===== src/rtl/uart_loader_pkg.sv =====
// Shared types and constants for the UART program loader.
package uart_loader_pkg;

  // Packet FSM states
  typedef enum logic [2:0] {
    S_IDLE,
    S_ADDR,
    S_CNT,
    S_DATA,
    S_WRITE,
    S_CSUM
  } state_t;

  // Byte receiver states
  typedef enum logic [1:0] {
    RX_IDLE,
    RX_START,
    RX_DATA,
    RX_STOP
  } rx_state_t;

  // err_o codes
  localparam logic [1:0] ERR_NONE  = 2'd0;
  localparam logic [1:0] ERR_FRAME = 2'd1;
  localparam logic [1:0] ERR_CSUM  = 2'd2;
  localparam logic [1:0] ERR_ABORT = 2'd3;

  localparam logic [7:0] SYNC_DEFAULT = 8'hA5;
  localparam int         BAUD_DEFAULT = 521;

endpackage


===== src/rtl/uart_loader_rx.sv =====
// UART byte receiver: synchroniser, glitch-rejecting start detect,
// mid-bit sampling (LSB first) and stop-bit framing check.
module uart_rx_sampled
  import uart_loader_pkg::*;
#(
  parameter int DATA_LEN = 8,
  parameter int BAUD     = BAUD_DEFAULT,
  parameter int CW       = 10
) (
  input  logic                clk_i,
  input  logic                reset_i,
  input  logic                rx_i,
  output logic [DATA_LEN-1:0] byte_o,
  output logic                byte_valid_o,
  output logic                frame_err_o,
  output logic                rx_idle_o
);

  localparam int            BW      = $clog2(DATA_LEN + 1);
  localparam logic [CW-1:0] HALF_M1 = CW'(BAUD / 2 - 1);
  localparam logic [CW-1:0] FULL_M1 = CW'(BAUD - 1);

  logic [1:0]          sync;
  logic                rx_s;
  logic                rx_prev;
  rx_state_t           st;
  logic [CW-1:0]       cnt;
  logic [BW-1:0]       bits;
  logic [DATA_LEN-1:0] shreg;

  assign rx_s      = sync[1];
  assign byte_o    = shreg;
  assign rx_idle_o = (st == RX_IDLE);

  // Two-flop synchroniser plus edge history; idles high like the line
  always_ff @(posedge clk_i or negedge reset_i) begin
    if (!reset_i) begin
      sync    <= 2'b11;
      rx_prev <= 1'b1;
    end else begin
      sync    <= {sync[0], rx_i};
      rx_prev <= rx_s;
    end
  end

  // Frame sequencer; a start that is high again at mid-bit is dropped silently
  always_ff @(posedge clk_i or negedge reset_i) begin
    if (!reset_i) begin
      st           <= RX_IDLE;
      cnt          <= '0;
      bits         <= '0;
      shreg        <= '0;
      byte_valid_o <= 1'b0;
      frame_err_o  <= 1'b0;
    end else begin
      byte_valid_o <= 1'b0;
      frame_err_o  <= 1'b0;
      case (st)
        RX_IDLE: begin
          cnt <= '0;
          if (rx_prev && !rx_s) st <= RX_START;
        end
        RX_START: begin
          if (cnt == HALF_M1) begin
            cnt  <= '0;
            bits <= '0;
            st   <= rx_s ? RX_IDLE : RX_DATA;
          end else begin
            cnt <= cnt + 1'b1;
          end
        end
        RX_DATA: begin
          if (cnt == FULL_M1) begin
            cnt   <= '0;
            shreg <= {rx_s, shreg[DATA_LEN-1:1]};
            if (bits == BW'(DATA_LEN - 1)) st <= RX_STOP;
            else bits <= bits + 1'b1;
          end else begin
            cnt <= cnt + 1'b1;
          end
        end
        RX_STOP: begin
          if (cnt == FULL_M1) begin
            cnt <= '0;
            st  <= RX_IDLE;
            if (rx_s) byte_valid_o <= 1'b1;
            else      frame_err_o  <= 1'b1;
          end else begin
            cnt <= cnt + 1'b1;
          end
        end
        default: st <= RX_IDLE;
      endcase
    end
  end

endmodule


===== src/rtl/uart_loader.sv =====
// Packet loader: parses SYNC/START/COUNT/data/CHECKSUM packets from the
// UART receiver and streams DATA_WIDTH words into the memory write port.
module uart_loader
  import uart_loader_pkg::*;
#(
  parameter int                          DATA_WIDTH                 = 4,
  parameter int                          ADDR_WIDTH                 = 4,
  parameter int                          UART_DATA_LENGTH           = 8,
  parameter int                          BAUD_COUNTS_PER_BIT        = BAUD_DEFAULT,
  parameter int                          BAUD_RATE_COUNTER_BITWIDTH = 10,
  parameter logic [UART_DATA_LENGTH-1:0] SYNC_BYTE                  = UART_DATA_LENGTH'(SYNC_DEFAULT),
  parameter int                          TIMEOUT_BITS               = 40
) (
  input  logic                  clk_i,
  input  logic                  reset_i,
  input  logic                  p_program_i,
  input  logic                  rx_i,
  output logic                  mem_we_o,
  output logic [ADDR_WIDTH-1:0] mem_addr_o,
  output logic [DATA_WIDTH-1:0] mem_data_o,
  output logic                  program_o,
  output logic                  busy_o,
  output logic                  done_strb_o,
  output logic [1:0]            err_o
);

  localparam int WPB      = UART_DATA_LENGTH / DATA_WIDTH;
  localparam int SW       = (WPB > 1) ? $clog2(WPB) + 1 : 1;
  localparam int WLW      = (ADDR_WIDTH + 1 > UART_DATA_LENGTH) ? ADDR_WIDTH + 1 : UART_DATA_LENGTH;
  localparam int TO_LIMIT = TIMEOUT_BITS * BAUD_COUNTS_PER_BIT;
  localparam int TOW      = $clog2(TO_LIMIT + 1);

  logic [UART_DATA_LENGTH-1:0] rx_byte;
  logic                        rx_valid;
  logic                        rx_ferr;
  logic                        rx_idle;

  state_t                      state;
  logic [ADDR_WIDTH-1:0]       waddr;
  logic [WLW-1:0]              words_left;
  logic [SW-1:0]               slices_left;
  logic [UART_DATA_LENGTH-1:0] shreg;
  logic [UART_DATA_LENGTH-1:0] csum;
  logic [TOW-1:0]              tcnt;
  logic                        timeout;

  uart_rx_sampled #(
    .DATA_LEN (UART_DATA_LENGTH),
    .BAUD     (BAUD_COUNTS_PER_BIT),
    .CW       (BAUD_RATE_COUNTER_BITWIDTH)
  ) u_rx (
    .clk_i        (clk_i),
    .reset_i      (reset_i),
    .rx_i         (rx_i),
    .byte_o       (rx_byte),
    .byte_valid_o (rx_valid),
    .frame_err_o  (rx_ferr),
    .rx_idle_o    (rx_idle)
  );

  assign busy_o  = (state != S_IDLE);
  assign timeout = busy_o && rx_idle && !rx_valid && (tcnt == TOW'(TO_LIMIT - 1));

  // Inter-byte idle counter; only runs while a packet is open and the line is quiet
  always_ff @(posedge clk_i or negedge reset_i) begin
    if (!reset_i) tcnt <= '0;
    else if (!busy_o || !rx_idle || rx_valid) tcnt <= '0;
    else tcnt <= tcnt + 1'b1;
  end

  // Packet FSM: abort beats timeout beats framing beats normal byte handling.
  // The first word of a byte is issued straight from DATA so the write lands
  // the cycle after byte_valid; WRITE issues the remaining slices.
  always_ff @(posedge clk_i or negedge reset_i) begin
    if (!reset_i) begin
      state       <= S_IDLE;
      waddr       <= '0;
      words_left  <= '0;
      slices_left <= '0;
      shreg       <= '0;
      csum        <= '0;
      mem_we_o    <= 1'b0;
      mem_addr_o  <= '0;
      mem_data_o  <= '0;
      program_o   <= 1'b0;
      done_strb_o <= 1'b0;
      err_o       <= ERR_NONE;
    end else begin
      program_o   <= p_program_i;
      mem_we_o    <= 1'b0;
      done_strb_o <= 1'b0;
      if (!p_program_i) begin
        if (busy_o) err_o <= ERR_ABORT;
        state <= S_IDLE;
      end else if (timeout) begin
        err_o <= ERR_ABORT;
        state <= S_IDLE;
      end else if (rx_ferr) begin
        err_o <= ERR_FRAME;
        state <= S_IDLE;
      end else begin
        case (state)
          S_IDLE: if (rx_valid && rx_byte == SYNC_BYTE) state <= S_ADDR;
          S_ADDR: if (rx_valid) begin
            waddr <= rx_byte[ADDR_WIDTH-1:0];
            csum  <= rx_byte;
            state <= S_CNT;
          end
          S_CNT: if (rx_valid) begin
            csum       <= csum + rx_byte;
            words_left <= (rx_byte == '0) ? WLW'(2 ** ADDR_WIDTH) : WLW'(rx_byte);
            state      <= S_DATA;
          end
          S_DATA: if (rx_valid) begin
            csum        <= csum + rx_byte;
            mem_we_o    <= 1'b1;
            mem_addr_o  <= waddr;
            mem_data_o  <= rx_byte[UART_DATA_LENGTH-1 -: DATA_WIDTH];
            waddr       <= waddr + 1'b1;
            words_left  <= words_left - 1'b1;
            shreg       <= rx_byte << DATA_WIDTH;
            slices_left <= SW'(WPB - 1);
            if (words_left == WLW'(1)) state <= S_CSUM;
            else if (WPB == 1)         state <= S_DATA;
            else                       state <= S_WRITE;
          end
          S_WRITE: begin
            mem_we_o    <= 1'b1;
            mem_addr_o  <= waddr;
            mem_data_o  <= shreg[UART_DATA_LENGTH-1 -: DATA_WIDTH];
            waddr       <= waddr + 1'b1;
            words_left  <= words_left - 1'b1;
            shreg       <= shreg << DATA_WIDTH;
            slices_left <= slices_left - 1'b1;
            if (words_left == WLW'(1))       state <= S_CSUM;
            else if (slices_left == SW'(1))  state <= S_DATA;
          end
          S_CSUM: if (rx_valid) begin
            if (rx_byte == csum) begin
              done_strb_o <= 1'b1;
              err_o       <= ERR_NONE;
            end else begin
              err_o <= ERR_CSUM;
            end
            state <= S_IDLE;
          end
          default: state <= S_IDLE;
        endcase
      end
    end
  end

endmodule


===== config.mk =====
export PLATFORM = asap7
export DESIGN_NAME = uart_loader
export DESIGN_NICKNAME = d
export VERILOG_FILES = /design/src/rtl/uart_loader_pkg.sv /design/src/rtl/uart_loader_rx.sv /design/src/rtl/uart_loader.sv
export SDC_FILE = /design/constraint.sdc
export NUM_CORES = 1
export LEC_CHECK = 0
export ABC_CLOCK_PERIOD_IN_PS = 430
export BUFFER_PORTS_ARGS = -buffer_cell BUFx4_ASAP7_75t_R
export CORE_MARGIN = 2
export CORE_UTILIZATION = 30
export CORNER = TC
export DETAILED_ROUTE_END_ITERATION = 6
export GPL_TIMING_DRIVEN = 0
export PLACE_DENSITY = 0.49
export SKIP_LAST_GASP = 1
export SYNTH_ARGS = -nofsm -noshare
export SYNTH_HDL_FRONTEND = slang
export SYNTH_SLANG_ARGS = --single-unit

===== constraint.sdc =====
# times in ps, capacitances in fF
create_clock -name clk_i -period 430 [get_ports clk_i]
set_input_delay 64.5 -clock clk_i [delete_from_list [all_inputs] [get_ports clk_i]]
set_output_delay 64.5 -clock clk_i [all_outputs]
set_load 5 [all_outputs]

[After elaboration in Yosys (flattened, before gate mapping)]
Cells that the tools add are included.
Operators by class
  add/sub/neg operators: 7
  equal/unequal tests: 34
  multiplexer cells: 69
  bitwise logic cells: 2
  reduce and logical (&&, ||, !) cells: 32
Operator list (number)
  $mux 8: 6
  $pmux 8 s2: 2
  $mux 3: 10
  $pmux 10 s3: 1
  $mux 2: 14
  $mux 4: 7
  $pmux 4 s2: 3
  $pmux 8 s3: 1
  $reduce_and 6->1: 4
  $mux 10: 2
  $ne 5x3->1 const B: 4
  $ne 2x1->1 const B: 9
  $pmux 3 s6: 1
  $mux 1: 17
  $add 15x1->15 const B: 1
  $eq 15x15->1 const B: 1
  $mux 15: 1
  $pmux 4 s3: 1
  $add 10x1->10 const B: 1
  $eq 10x10->1 const B: 1
  $eq 10x9->1 const B: 1
  $reduce_and 5->1: 2
  $reduce_bool 3->1: 3
  $add 4x1->4 const B: 2
  other kinds (31): 49
Storage, ports and cells
  flip-flop bits (word level): 90
  input bits: 4
  output and inout port bits: 14
  logic and storage cells: 165

[Depth between registers and ports, before layout]
Gate-level depths: netlist of run 1.
  depth after elaboration: 7
  depth in mapped cells: 9
  mapped depth without buffers: 8

[Hierarchy]
Synthesis of run 1 repeated with hierarchy kept, for this count alone.
Unflattened totals
  cells, all modules: 530
  area total of the unflattened synthesis: 73.848 um2
By module, submodules not included
  uart_loader: times used 1, cells each 392, area each 53.130 um2, sequential area each 21.608 um2
  uart_rx_sampled: times used 1, cells each 138, area each 20.718 um2, sequential area each 10.993 um2

[Worst setup path after synthesis of run 1]
No wires, ideal clock.
  path type: register to register
  from: reg tcnt[1]
  to: reg words_left[5]
  setup time: 27.3 ps
  data arrival time: 311.2 ps
  required time: 402.7 ps
  setup slack: 91.5 ps
  cell stages (with the launch flop): 9
  buffers on the path: 2
  period minus slack after synthesis: 338.5 ps
  cell sequence: DFFASRHQNx1 OR3x1 OR5x1 OR4x1 AND4x2 BUFx6f BUFx3 AO21x1 OAI21x1
On the way
  word-level cells in the longest chain between the ends: 4
Ends and longest elaborated chain
  start, declared: RTL line uart_loader.sv:44  | logic [TOW-1:0] tcnt;
  start signal, assigned: RTL line uart_loader.sv:68  | else tcnt <= tcnt + 1'b1;
  $eq 15x15->1: RTL line uart_loader.sv:62  | assign timeout = busy_o && rx_idle && !rx_valid && (tcnt == TOW'(TO_LIMIT - 1));
  $logic_and 1x1->1: RTL line uart_loader.sv:62
  $not 1->1 (no line)
  $reduce_and 6->1 (no line)
  end signal, assigned: RTL line uart_loader.sv:111  | words_left <= (rx_byte == '0) ? WLW'(2 ** ADDR_WIDTH) : WLW'(rx_byte);
  end signal, assigned: RTL line uart_loader.sv:120  | words_left <= words_left - 1'b1;
  end signal, assigned: RTL line uart_loader.sv:132  | words_left <= words_left - 1'b1;
  end, declared: RTL line uart_loader.sv:40  | logic [WLW-1:0] words_left;
No other way between the ends.
A chain may end at the register's enable or synchronous reset.

[Worst setup path in the final report of run 1]
  from: reg u_rx.shreg[1], in the netlist u_rx.byte_o[1]
  to: reg csum[6]
On the way
  word-level cells in the longest chain between the ends: 3
Ends and longest elaborated chain
  start, declared: RTL line uart_loader_rx.sv:29  | logic [DATA_LEN-1:0] shreg;
  start signal, assigned: RTL line uart_loader_rx.sv:75  | shreg <= {rx_s, shreg[DATA_LEN-1:1]};
  $add 8x8->8: RTL line uart_loader.sv:110, uart_loader.sv:115
  $mux 8: RTL line uart_loader.sv:109, uart_loader.sv:114
  $pmux 8 s2: RTL line uart_loader.sv:102  | case (state)
  end signal, assigned: RTL line uart_loader.sv:106  | csum <= rx_byte;
  end signal, assigned: RTL line uart_loader.sv:110  | csum <= csum + rx_byte;
  end signal, assigned: RTL line uart_loader.sv:115  | csum <= csum + rx_byte;
  end, declared: RTL line uart_loader.sv:43  | logic [UART_DATA_LENGTH-1:0] csum;
No other way between the ends. The select of a mux whose other input is x is not followed.

==> impl_metrics.tcl, run 1 <==
set metrics [dict create \
    outcome "complete, no violations" \
    diodes 0 \
    finClkSkew_ps 5.18 \
    worstPathArrival_ps 430 \
    placementRows 59 \
    netlist.area_leader.share_pct 42.0 \
    core_area_um2 255 \
    rsz0062_at_grt "no" \
    final_antenna_net_count 0 \
    cts_tree "built" \
    h-tree-depth 3 \
    post-route-period-util_pct 85.6 \
    synth.avg_cell_area_um2 0.137 \
    post-cts-setup-buffer-count 0 \
    critPathRequiredTime_ps 492 \
    wl_m4_um 85 \
    cp-start-kind "flop" \
    grt-ovfl-total 0 \
    wire_per_inst_um 1.99 \
    viasPerCell 6.79 \
    powerDensity_nw_per_um2 4420 \
    relSlewSlack_pct 22.5 \
    drcViolationCount 0 \
    wl_m3_um 801 \
    clkLatencyLatePin_ps 67 \
    routed_wl_um 1600 \
    drv_cap 0 \
    yosysWarnings 1 \
    drive_above_1_share_pct 27.0 \
    hpwlAfterDp_um 1150 \
    dp_slack_ps 64.8 \
    top_layer_used "M5" \
    synthCells 567 \
    grt_pass1_vias 5058 \
    drt-m2-wl_um 692 \
    area_growth_pct 14.0 \
    gp_congestion 0.540 \
    final-hold-violation-count 0 \
    setup-violations-final 0 \
    clockBufferDepth 2 \
    clkSlewWorstSetupHoldPaths_ps 29 \
    yosys-top-cells-count "86 x DFFASRHQNx1, 65 x INVx1, 50 x NAND2x1" \
    critPathKind "reg -> reg" \
    final_core_util_pct 34.7 \
    p_leak_nw 74.5 \
    n_fill_cell 1230 \
    vdd.ir_drop.worst_uv 1490 \
    portBuffers 17 \
    yosys.area.top_type "DFFASRHQNx1" \
    fp.dieH_um 20.1 \
    crit_path_max_fanout 8 \
    post_cts_resized 0 \
    grt_usage_pct 4.81 \
    vias 5462 \
    die_x_um 20.1 \
    finalSetupTns_ps 0 \
    synth_cell_types 42 \
    dieArea_um2 404 \
    final.min_clock_period_ps 368 \
    synth_top_flop_cell "DFFASRHQNx1" \
    end_kind "flop" \
    cts-root-buf "BUFx4" \
    hold_path.class "in -> reg" \
    slew_violations 0 \
    grt_pass1_wl_um 2600 \
    netlist_area_um2 77.7 \
    grt_max_degree 87 \
    fin_ws_ps 62.1 \
    synthTopCellsByArea "DFFASRHQNx1 42%, NAND2x1 5.6%, OA21x2 5.4%" \
    async_flop_share_pct 100 \
    cts_sinks 86 \
    synth-seq-cells 86 \
    final_nets 686 \
    max_clock_freq_mhz 2720 \
    seq_area_frac_synth_pct 42.0 \
    yosysMostFrequentCell "DFFASRHQNx1" \
    drt_iter0_markers 140 \
    ioPinCount 18 \
    cts_inserted_buffers 9 \
    tightest_slew_ps 248 \
    initial_core_util_pct 30.4 \
    drtPass1Iterations 3 \
]
## layer usage
layer	up-vias	global-route usage (%)
M1	2110	-
M2	3148	11.6
M3	187	9.65
M4	17	1.19
M5	0	0.937
M6	0	0
M7	-	0
## layout make-up
type / instances / area [um^2] / area share, %
multi-input combinational: 378 / 39.2 / 44.3
sequential: 86 / 32.6 / 36.8
tie: 86 / 3.76 / 4.25
tap: 118 / 3.44 / 3.88
inverter: 66 / 2.95 / 3.33
buffer: 36 / 2.90 / 3.28
timing repair buffer: 18 / 1.81 / 2.04
clock buffer: 11 / 1.20 / 1.35
clock inverter: 5 / 0.714 / 0.807
## state kept, by name, summed over array words and instances (netlist names), 3 cells and up
register,flops
tcnt,15
mem_data_o,4
state,3
shreg,4
words_left,8
u_rx.cnt,10
mem_addr_o,4
csum,8
u_rx.byte_o,8
waddr,4
u_rx.bits,4
## kinds of logic after synthesis
| logic type | synth area share, % |
|---|---|
| xor gates and xnor gates | 2.29 |
| AOI/OAI and AO/OA | 21.8 |
| buffers and inverters | 7.52 |
| other | 0.0563 |
| and+or+nand+nor | 25.8 |
| DFF | 42.0 |
| adders and majority gates | 0.600 |
## worst max-delay path, stage by stage, from the launching register on
cell         delay, ps
DFFASRHQNx1         58
BUFx2               36
INVx1               34
FAx1                46
MAJx2               44
OA221x2             37
OR2x2               30
AO21x1              23
AO32x1              31
AO21x1              22
## placed cells by master (no fill, tap or decap), types with 9 or more instances in the layout
cell type,instances
BUFx2,31
INVx1,65
AND2x2,22
DFFASRHQNx1,86
BUFx4,26
OA21x2,41
AND3x1,43
OR4x1,16
OR3x1,26
TIEHIx1,86
AO21x1,35
OAI21x1,23
OA211x2,14
NAND2x1,50
OR2x2,16
AOI21x1,9
NOR2x1,12
## metrics by stage
step / instance area (um^2) / power (mW) / instances / hold WS [ps]
2_1_floorplan: 81.4 / 0.238 / 652 / 37.8
3_3_place_gp: 86.6 / 0.250 / 787 / 48.3
3_5_place_dp: 86.6 / 0.251 / 787 / 49.9
4_1_cts: 88.6 / 0.397 / 804 / 4.48
5_1_grt: 88.6 / 0.408 / 804 / 2.37
6_report: 88.6 / 0.392 / 804 / 7.88
## final timing paths
| kind | start | end | slack (ps) | cells after the start |
|---|---|---|---|---|
| min | p_program_i | program_o | 8 | 1 |
| max | u_rx.byte_o[1] | csum[6] | 62 | 9 |
| min in group asynchronous | reset_i | mem_we_o | 26 | 1 |
| max in group asynchronous | reset_i | u_rx.rx_prev | 280 | 1 |
| min reg2reg | u_rx.sync[0] | u_rx.sync[1] | 48 | 1 |
| max reg2reg | u_rx.byte_o[1] | csum[6] | 62 | 9 |
## what timing repair did
item,CTS,global route
hold buffers,1,0
endpoints found under the hold margin,1,0
setup endpoints to repair,0,0
## power breakdown
part	switching (mW)	internal [mW]
sequential	0.00633	0.165
combinational	0.0468	0.0269
clock	0.0892	0.0570
Power figures use the tool's default switching activity.
==> inputs of run 2 (changes only) <==
--- a/config.mk
+++ b/config.mk
@@ -8,11 +8,11 @@
 export ABC_CLOCK_PERIOD_IN_PS = 430
 export BUFFER_PORTS_ARGS = -buffer_cell BUFx4_ASAP7_75t_R
 export CORE_MARGIN = 2
-export CORE_UTILIZATION = 30
+export CORE_UTILIZATION = 40
 export CORNER = TC
 export DETAILED_ROUTE_END_ITERATION = 6
 export GPL_TIMING_DRIVEN = 0
-export PLACE_DENSITY = 0.49
+export PLACE_DENSITY = 0.6
 export SKIP_LAST_GASP = 1
 export SYNTH_ARGS = -nofsm -noshare
 export SYNTH_HDL_FRONTEND = slang
==> impl_metrics.tcl, run 2 (synthesis gave the netlist of run 1 again) <==
set metrics [dict create \
    critPathRequiredTime_ps 477 \
    drv_cap 0 \
    h-tree-depth 3 \
    placementRows 51 \
    area_growth_pct 13.1 \
    post_cts_resized 0 \
    grt_pass1_wl_um 2480 \
    final.min_clock_period_ps 364 \
    tightest_slew_ps 231 \
    layout_common_cells "86 x DFFASRHQNx1, 86 x TIEHIx1, 65 x INVx1, 50 x NAND2x1, 43 x AND3x1" \
    wire_per_inst_um 1.96 \
    vdd.ir_drop.worst_uv 1650 \
    fin_cells 786 \
    end_kind "flop" \
    r2r-start "tcnt[1]" \
    relSlewSlack_pct 27.7 \
    cts_tree "built" \
    p_seq_share_pct 43.6 \
    drcViolationCount 0 \
    initial_core_util_pct 40.7 \
    ioPinCount 18 \
    setup-violations-final 0 \
    slew_violations 0 \
    cp_slowest_cell "DFFASRHQNx1" \
    drt_iter0_markers 103 \
    p_leak_nw 74.6 \
    outcome "complete, no violations" \
    grt_max_degree 87 \
    grt_usage_pct 5.84 \
    fp.dieH_um 17.9 \
    diodes 0 \
    power_frac_clock_pct 37.8 \
    die_x_um 17.9 \
    powerDensity_nw_per_um2 4490 \
    hpwlAfterDp_um 1100 \
    post-route-period-util_pct 84.5 \
    critPathKind "reg -> reg" \
    hold_path.class "in -> reg" \
    cts_inserted_buffers 9 \
    portBuffers 17 \
    gp_congestion 0.559 \
    n_fill_cell 990 \
    crit_path_max_fanout 10 \
    routed_wl_um 1540 \
    endpoint "words_left[7]" \
    worstPathArrival_ps 410 \
    dp_cells 771 \
    slowest_delay_ps 83 \
    max_clock_freq_mhz 2750 \
    grt-ovfl-total 0 \
    p_sw_mw 0.135 \
    dieArea_um2 322 \
    largestRegisters "tcnt x15, u_rx.cnt x10" \
    critPathLaunch "tcnt[1]" \
    drtPass1Iterations 3 \
    top_register "tcnt" \
    regToRegSetupSlack_ps 66 \
    viasPerCell 7.01 \
    whs_path_depth 1 \
    cts_sinks 86 \
    grt_pass1_vias 4983 \
    drive_above_1_share_pct 26.8 \
    p_int_mw 0.260 \
    hold_start "p_program_i" \
    swShare_pct 34.1 \
    final_antenna_net_count 0 \
    vias 5507 \
    path_cells "OR3x1, OR5x1, OR4x1, AND4x2, BUFx6f, BUFx3, AO21x1, OAI21x1" \
    core_area_um2 191 \
    rr_endpoint "words_left[7]" \
    finalPower_mw 0.395 \
    worst-r2r-cell-count 8 \
    finClkSkew_ps 4.77 \
    largest_reg_flops 15 \
    p_comb_share_pct 18.6 \
    final_nets 686 \
    finalSetupTns_ps 0 \
    clkLatencyLatePin_ps 66 \
    clockBufferDepth 2 \
    rsz0062_at_grt "no" \
    cts-root-buf "BUFx4" \
    clkSlewWorstSetupHoldPaths_ps 26 \
    final-hold-violation-count 0 \
    cp-start-kind "flop" \
]
==> run 2: cell types whose count changed in the layout (fill, tap and decap cells not counted), sizes merged <==
cell	delta
CKINVDC	-1
INV	-2
BUF	+1
==> run 2: cell type report <==
class | count | area (um^2) | share of cell area (%)
tie | 86 | 3.76 | 4.28
inverter | 66 | 2.95 | 3.35
tap | 102 | 2.97 | 3.38
timing repair buffer | 18 | 1.81 | 2.06
clock inverter | 2 | 0.175 | 0.199
multi-input combinational | 378 | 39.2 | 44.6
buffer | 36 | 2.90 | 3.30
sequential | 86 | 32.6 | 37.1
clock buffer | 12 | 1.50 | 1.71
==> run 2: how the worst min path moves through the flow <==
| stage | slack (ps) | end |
|---|---|---|
| 2_1_floorplan | 38 | u_rx.rx_prev |
| 3_3_place_gp | 48 | u_rx.sync[1] |
| 3_5_place_dp | 48 | u_rx.sync[1] |
| 4_1_cts | 2 | u_rx.sync[0] |
| 5_1_grt | 7 | program_o |
| 6_report | 11 | program_o |
==> run 2: what timing repair did <==
item,in CTS,in global routing
endpoints found under the hold margin,0,1
setup endpoints to repair,0,0
hold buffers,0,1
setup buffers,0,0
==> run 2: metrics by stage <==
stage	cell area [um^2]	utilization [%]	setup slack, ps	hold WS, ps
floorplan	81.4	-	91.5	37.8
global placement	86.1	45.1	69.2	47.6
detailed placement	86.1	45.1	69.4	47.7
CTS	87.8	45.9	69.4	1.61
global route	87.9	46.0	59.4	6.59
finish	87.9	46.0	66.5	11.1
==> run 2: critical path, delay by kind of cell (launching register included) <==
family	cells	cell delay, ps
flip-flops	1	83
AO/OA/AOI/OAI	2	39
buffers and inverters	2	49
AND/OR/NAND/NOR	4	169
==> run 2: power by group through the flow <==
stage               Clock (mW)  Combinational [mW]  Sequential (mW)
floorplan                    0              0.0617            0.176
global placement             0              0.0729            0.177
detailed placement           0              0.0736            0.177
CTS                      0.152              0.0738            0.172
global route             0.160              0.0780            0.172
finish                   0.149              0.0734            0.172
==> run 2: routing by layer <==
| metal | GRT usage, % | vias up | wire, um |
|---|---|---|---|
| M1 | - | 2108 | - |
| M2 | 13.6 | 3162 | 625 |
| M3 | 12.1 | 202 | 799 |
| M4 | 1.27 | 35 | 94 |
| M5 | 1.26 | 0 | 25 |
| M6 | 0 | 0 | 0 |
| M7 | 0 | - | 0 |
==> inputs of run 3 (changes only) <==
--- a/config.mk
+++ b/config.mk
@@ -5,7 +5,8 @@
 export SDC_FILE = /design/constraint.sdc
 export NUM_CORES = 1
 export LEC_CHECK = 0
-export ABC_CLOCK_PERIOD_IN_PS = 430
+export ABC_AREA = 1
+export ABC_CLOCK_PERIOD_IN_PS = 380
 export BUFFER_PORTS_ARGS = -buffer_cell BUFx4_ASAP7_75t_R
 export CORE_MARGIN = 2
 export CORE_UTILIZATION = 40
==> constraint.sdc (replaced) <==
# times in ps, capacitances in fF
create_clock -name clk_i -period 380 [get_ports clk_i]
set_input_delay 57 -clock clk_i [delete_from_list [all_inputs] [get_ports clk_i]]
set_output_delay 57 -clock clk_i [all_outputs]
set_load 5 [all_outputs]
==> impl_metrics.tcl, run 3 <==
set metrics [dict create \
    outcome "complete, no violations" \
    portBuffers 17 \
    core_area_um2 208 \
    cts_sinks 86 \
    final-hold-violation-count 0 \
    max_clock_freq_mhz 2940 \
    largest_reg_flops 15 \
    synth_top_flop_cell "DFFASRHQNx1" \
    drt_iter0_markers 86 \
    cts_tree "built" \
    vias 5531 \
    drv_cap 0 \
    drcViolationCount 0 \
    final_nets 770 \
    drtPass1Iterations 2 \
    finClkSkew_ps 5.59 \
    netlist.area_leader.share_pct 38.3 \
    synthCells 650 \
    relSlewSlack_pct 10.1 \
    grt-ovfl-total 0 \
    dpl_cell_area_um2 93.6 \
    area_growth_pct 12.2 \
    critPathRequiredTime_ps 427 \
    final_antenna_net_count 0 \
    h-tree-depth 3 \
    final.min_clock_period_ps 340 \
    grt_pass1_vias 5280 \
    clockBufferDepth 2 \
    fp.dieH_um 18.6 \
    async_flop_share_pct 100 \
    diodes 0 \
    synth_cell_types 35 \
    grt_max_degree 87 \
    routed_wl_um 1510 \
    finalPower_mw 0.456 \
    clkSlewWorstSetupHoldPaths_ps 27 \
    synthTopCellsByArea "DFFASRHQNx1 38%, NAND2x1 11%, NOR2x1 7.7%" \
    placementRows 53 \
    clkLatencyLatePin_ps 67 \
    gp_congestion 0.558 \
    fin_hold_ws_ps 13.5 \
    post-route-period-util_pct 89.4 \
    cp-start-kind "flop" \
    post-cts-setup-buffer-count 0 \
    powerDensity_nw_per_um2 4780 \
    end_kind "flop" \
    setup-violations-final 0 \
    top_register "tcnt" \
    drive_above_1_share_pct 19.5 \
    finalSetupTns_ps 0 \
    seq_area_frac_synth_pct 38.3 \
    ioPinCount 18 \
    wire_per_inst_um 1.72 \
    p_leak_nw 78.4 \
    dieArea_um2 345 \
    die_x_um 18.6 \
    multi_input_area_um2 46.1 \
    netlist_area_um2 85.1 \
    cts_inserted_buffers 9 \
    final_area_um2 95.5 \
    viasPerCell 6.33 \
    critPathKind "reg -> reg" \
    tightest_slew_ps 288 \
    largestRegisters "tcnt x15, u_rx.cnt x10" \
    hold_path.class "in -> reg" \
    yosysMostFrequentCell "NAND2x1" \
    layout.cells.most_common "NAND2x1" \
    seq_area_um2 32.6 \
    cts-root-buf "BUFx4" \
    grt_pass1_wl_um 2520 \
    final_core_util_pct 45.9 \
    slew_violations 0 \
    vdd.ir_drop.worst_uv 1630 \
    layout_common_cells "103 x NAND2x1, 89 x INVx1, 86 x DFFASRHQNx1, 86 x TIEHIx1, 75 x NOR2x1" \
    yosysWarnings 1 \
    rsz0062_at_grt "no" \
    yosys.area.top_type "DFFASRHQNx1" \
    n_fill_cell 1058 \
    grt_usage_pct 5.50 \
    crit_path_max_fanout 10 \
    worstPathArrival_ps 387 \
    synth.avg_cell_area_um2 0.131 \
    yosys-top-cells-count "103 x NAND2x1, 89 x INVx1, 86 x DFFASRHQNx1" \
    initial_core_util_pct 40.9 \
    synth-seq-cells 86 \
    hpwlAfterDp_um 1140 \
]
run 3: critical path: stages (launching register included):
cell and delay [ps]:
DFFASRHQNx1 85, NAND3x1 31, AO21x2 36, INVx4 15, AOI21x1 37, AND3x1 41, BUFx6f 24, BUFx12f 24
NAND2x2 13, NAND2x2 10
run 3: kinds of logic after synthesis:
family / share of synthesized area (%)
buffers and inverters: 7.51
adder cells (fa/ha/maj): 0.240
flip-flops: 38.3
AO/OA/AOI/OAI: 17.8
XOR/XNOR: 4.52
other: 0.0514
AND/OR/NAND/NOR: 31.6
run 3: worst paths after layout:
path / start / to / slack (ps) / depth (start not counted)
min: p_program_i / program_o / 14 / 2
max reg2reg: u_rx.byte_valid_o / shreg[5] / 40 / 9
max in group asynchronous: reset_i / u_rx.sync[0] / 209 / 1
max: u_rx.byte_valid_o / shreg[5] / 40 / 9
min in group asynchronous: reset_i / tcnt[1] / 22 / 1
min reg2reg: u_rx.sync[0] / u_rx.sync[1] / 46 / 1
run 3: final cells by class:
cell class | instances | share of cell area, %
multi-input cells | 446 | 48.3
flip-flops and latches | 86 | 34.2
inverters | 96 | 4.58
tie cells | 86 | 3.94
well taps | 106 | 3.24
plain buffers | 21 | 2.11
repair buffers | 19 | 1.97
clock buffers | 12 | 1.57
clock inverters | 2 | 0.183
run 3: per-stage QoR:
stage                     setup WS [ps]  cells
after floorplan                    73.2    735
after global placement             45.5    858
after detailed placement           41.2    858
after CTS                          40.5    874
after global routing               24.7    874
final                              40.4    874
run 3: power by group:
part	internal [mW]	total [mW]	switching [mW]	leakage (nW)
clock	0.0760	0.166	0.0901	2.13
sequential	0.174	0.181	0.00751	13.0
combinational	0.0384	0.109	0.0703	63.2
total	0.288	0.456	0.168	78.4
run 3: timing repair:
action | 4_1_cts | 5_1_grt
hold buffers | 2 | 0
resized for setup | 0 | 0
hold endpoints to repair | 2 | 0
run 3: layer usage:
| layer | global-route usage (%) | routed length, um | up-vias |
|---|---|---|---|
| M6 | 0 | 0 | 0 |
| M4 | 1.11 | 65 | 23 |
| M1 | - | - | 2186 |
| M3 | 11.7 | 789 | 165 |
| M7 | 0 | 0 | - |
| M2 | 12.4 | 628 | 3157 |
| M5 | 1.37 | 22 | 0 |
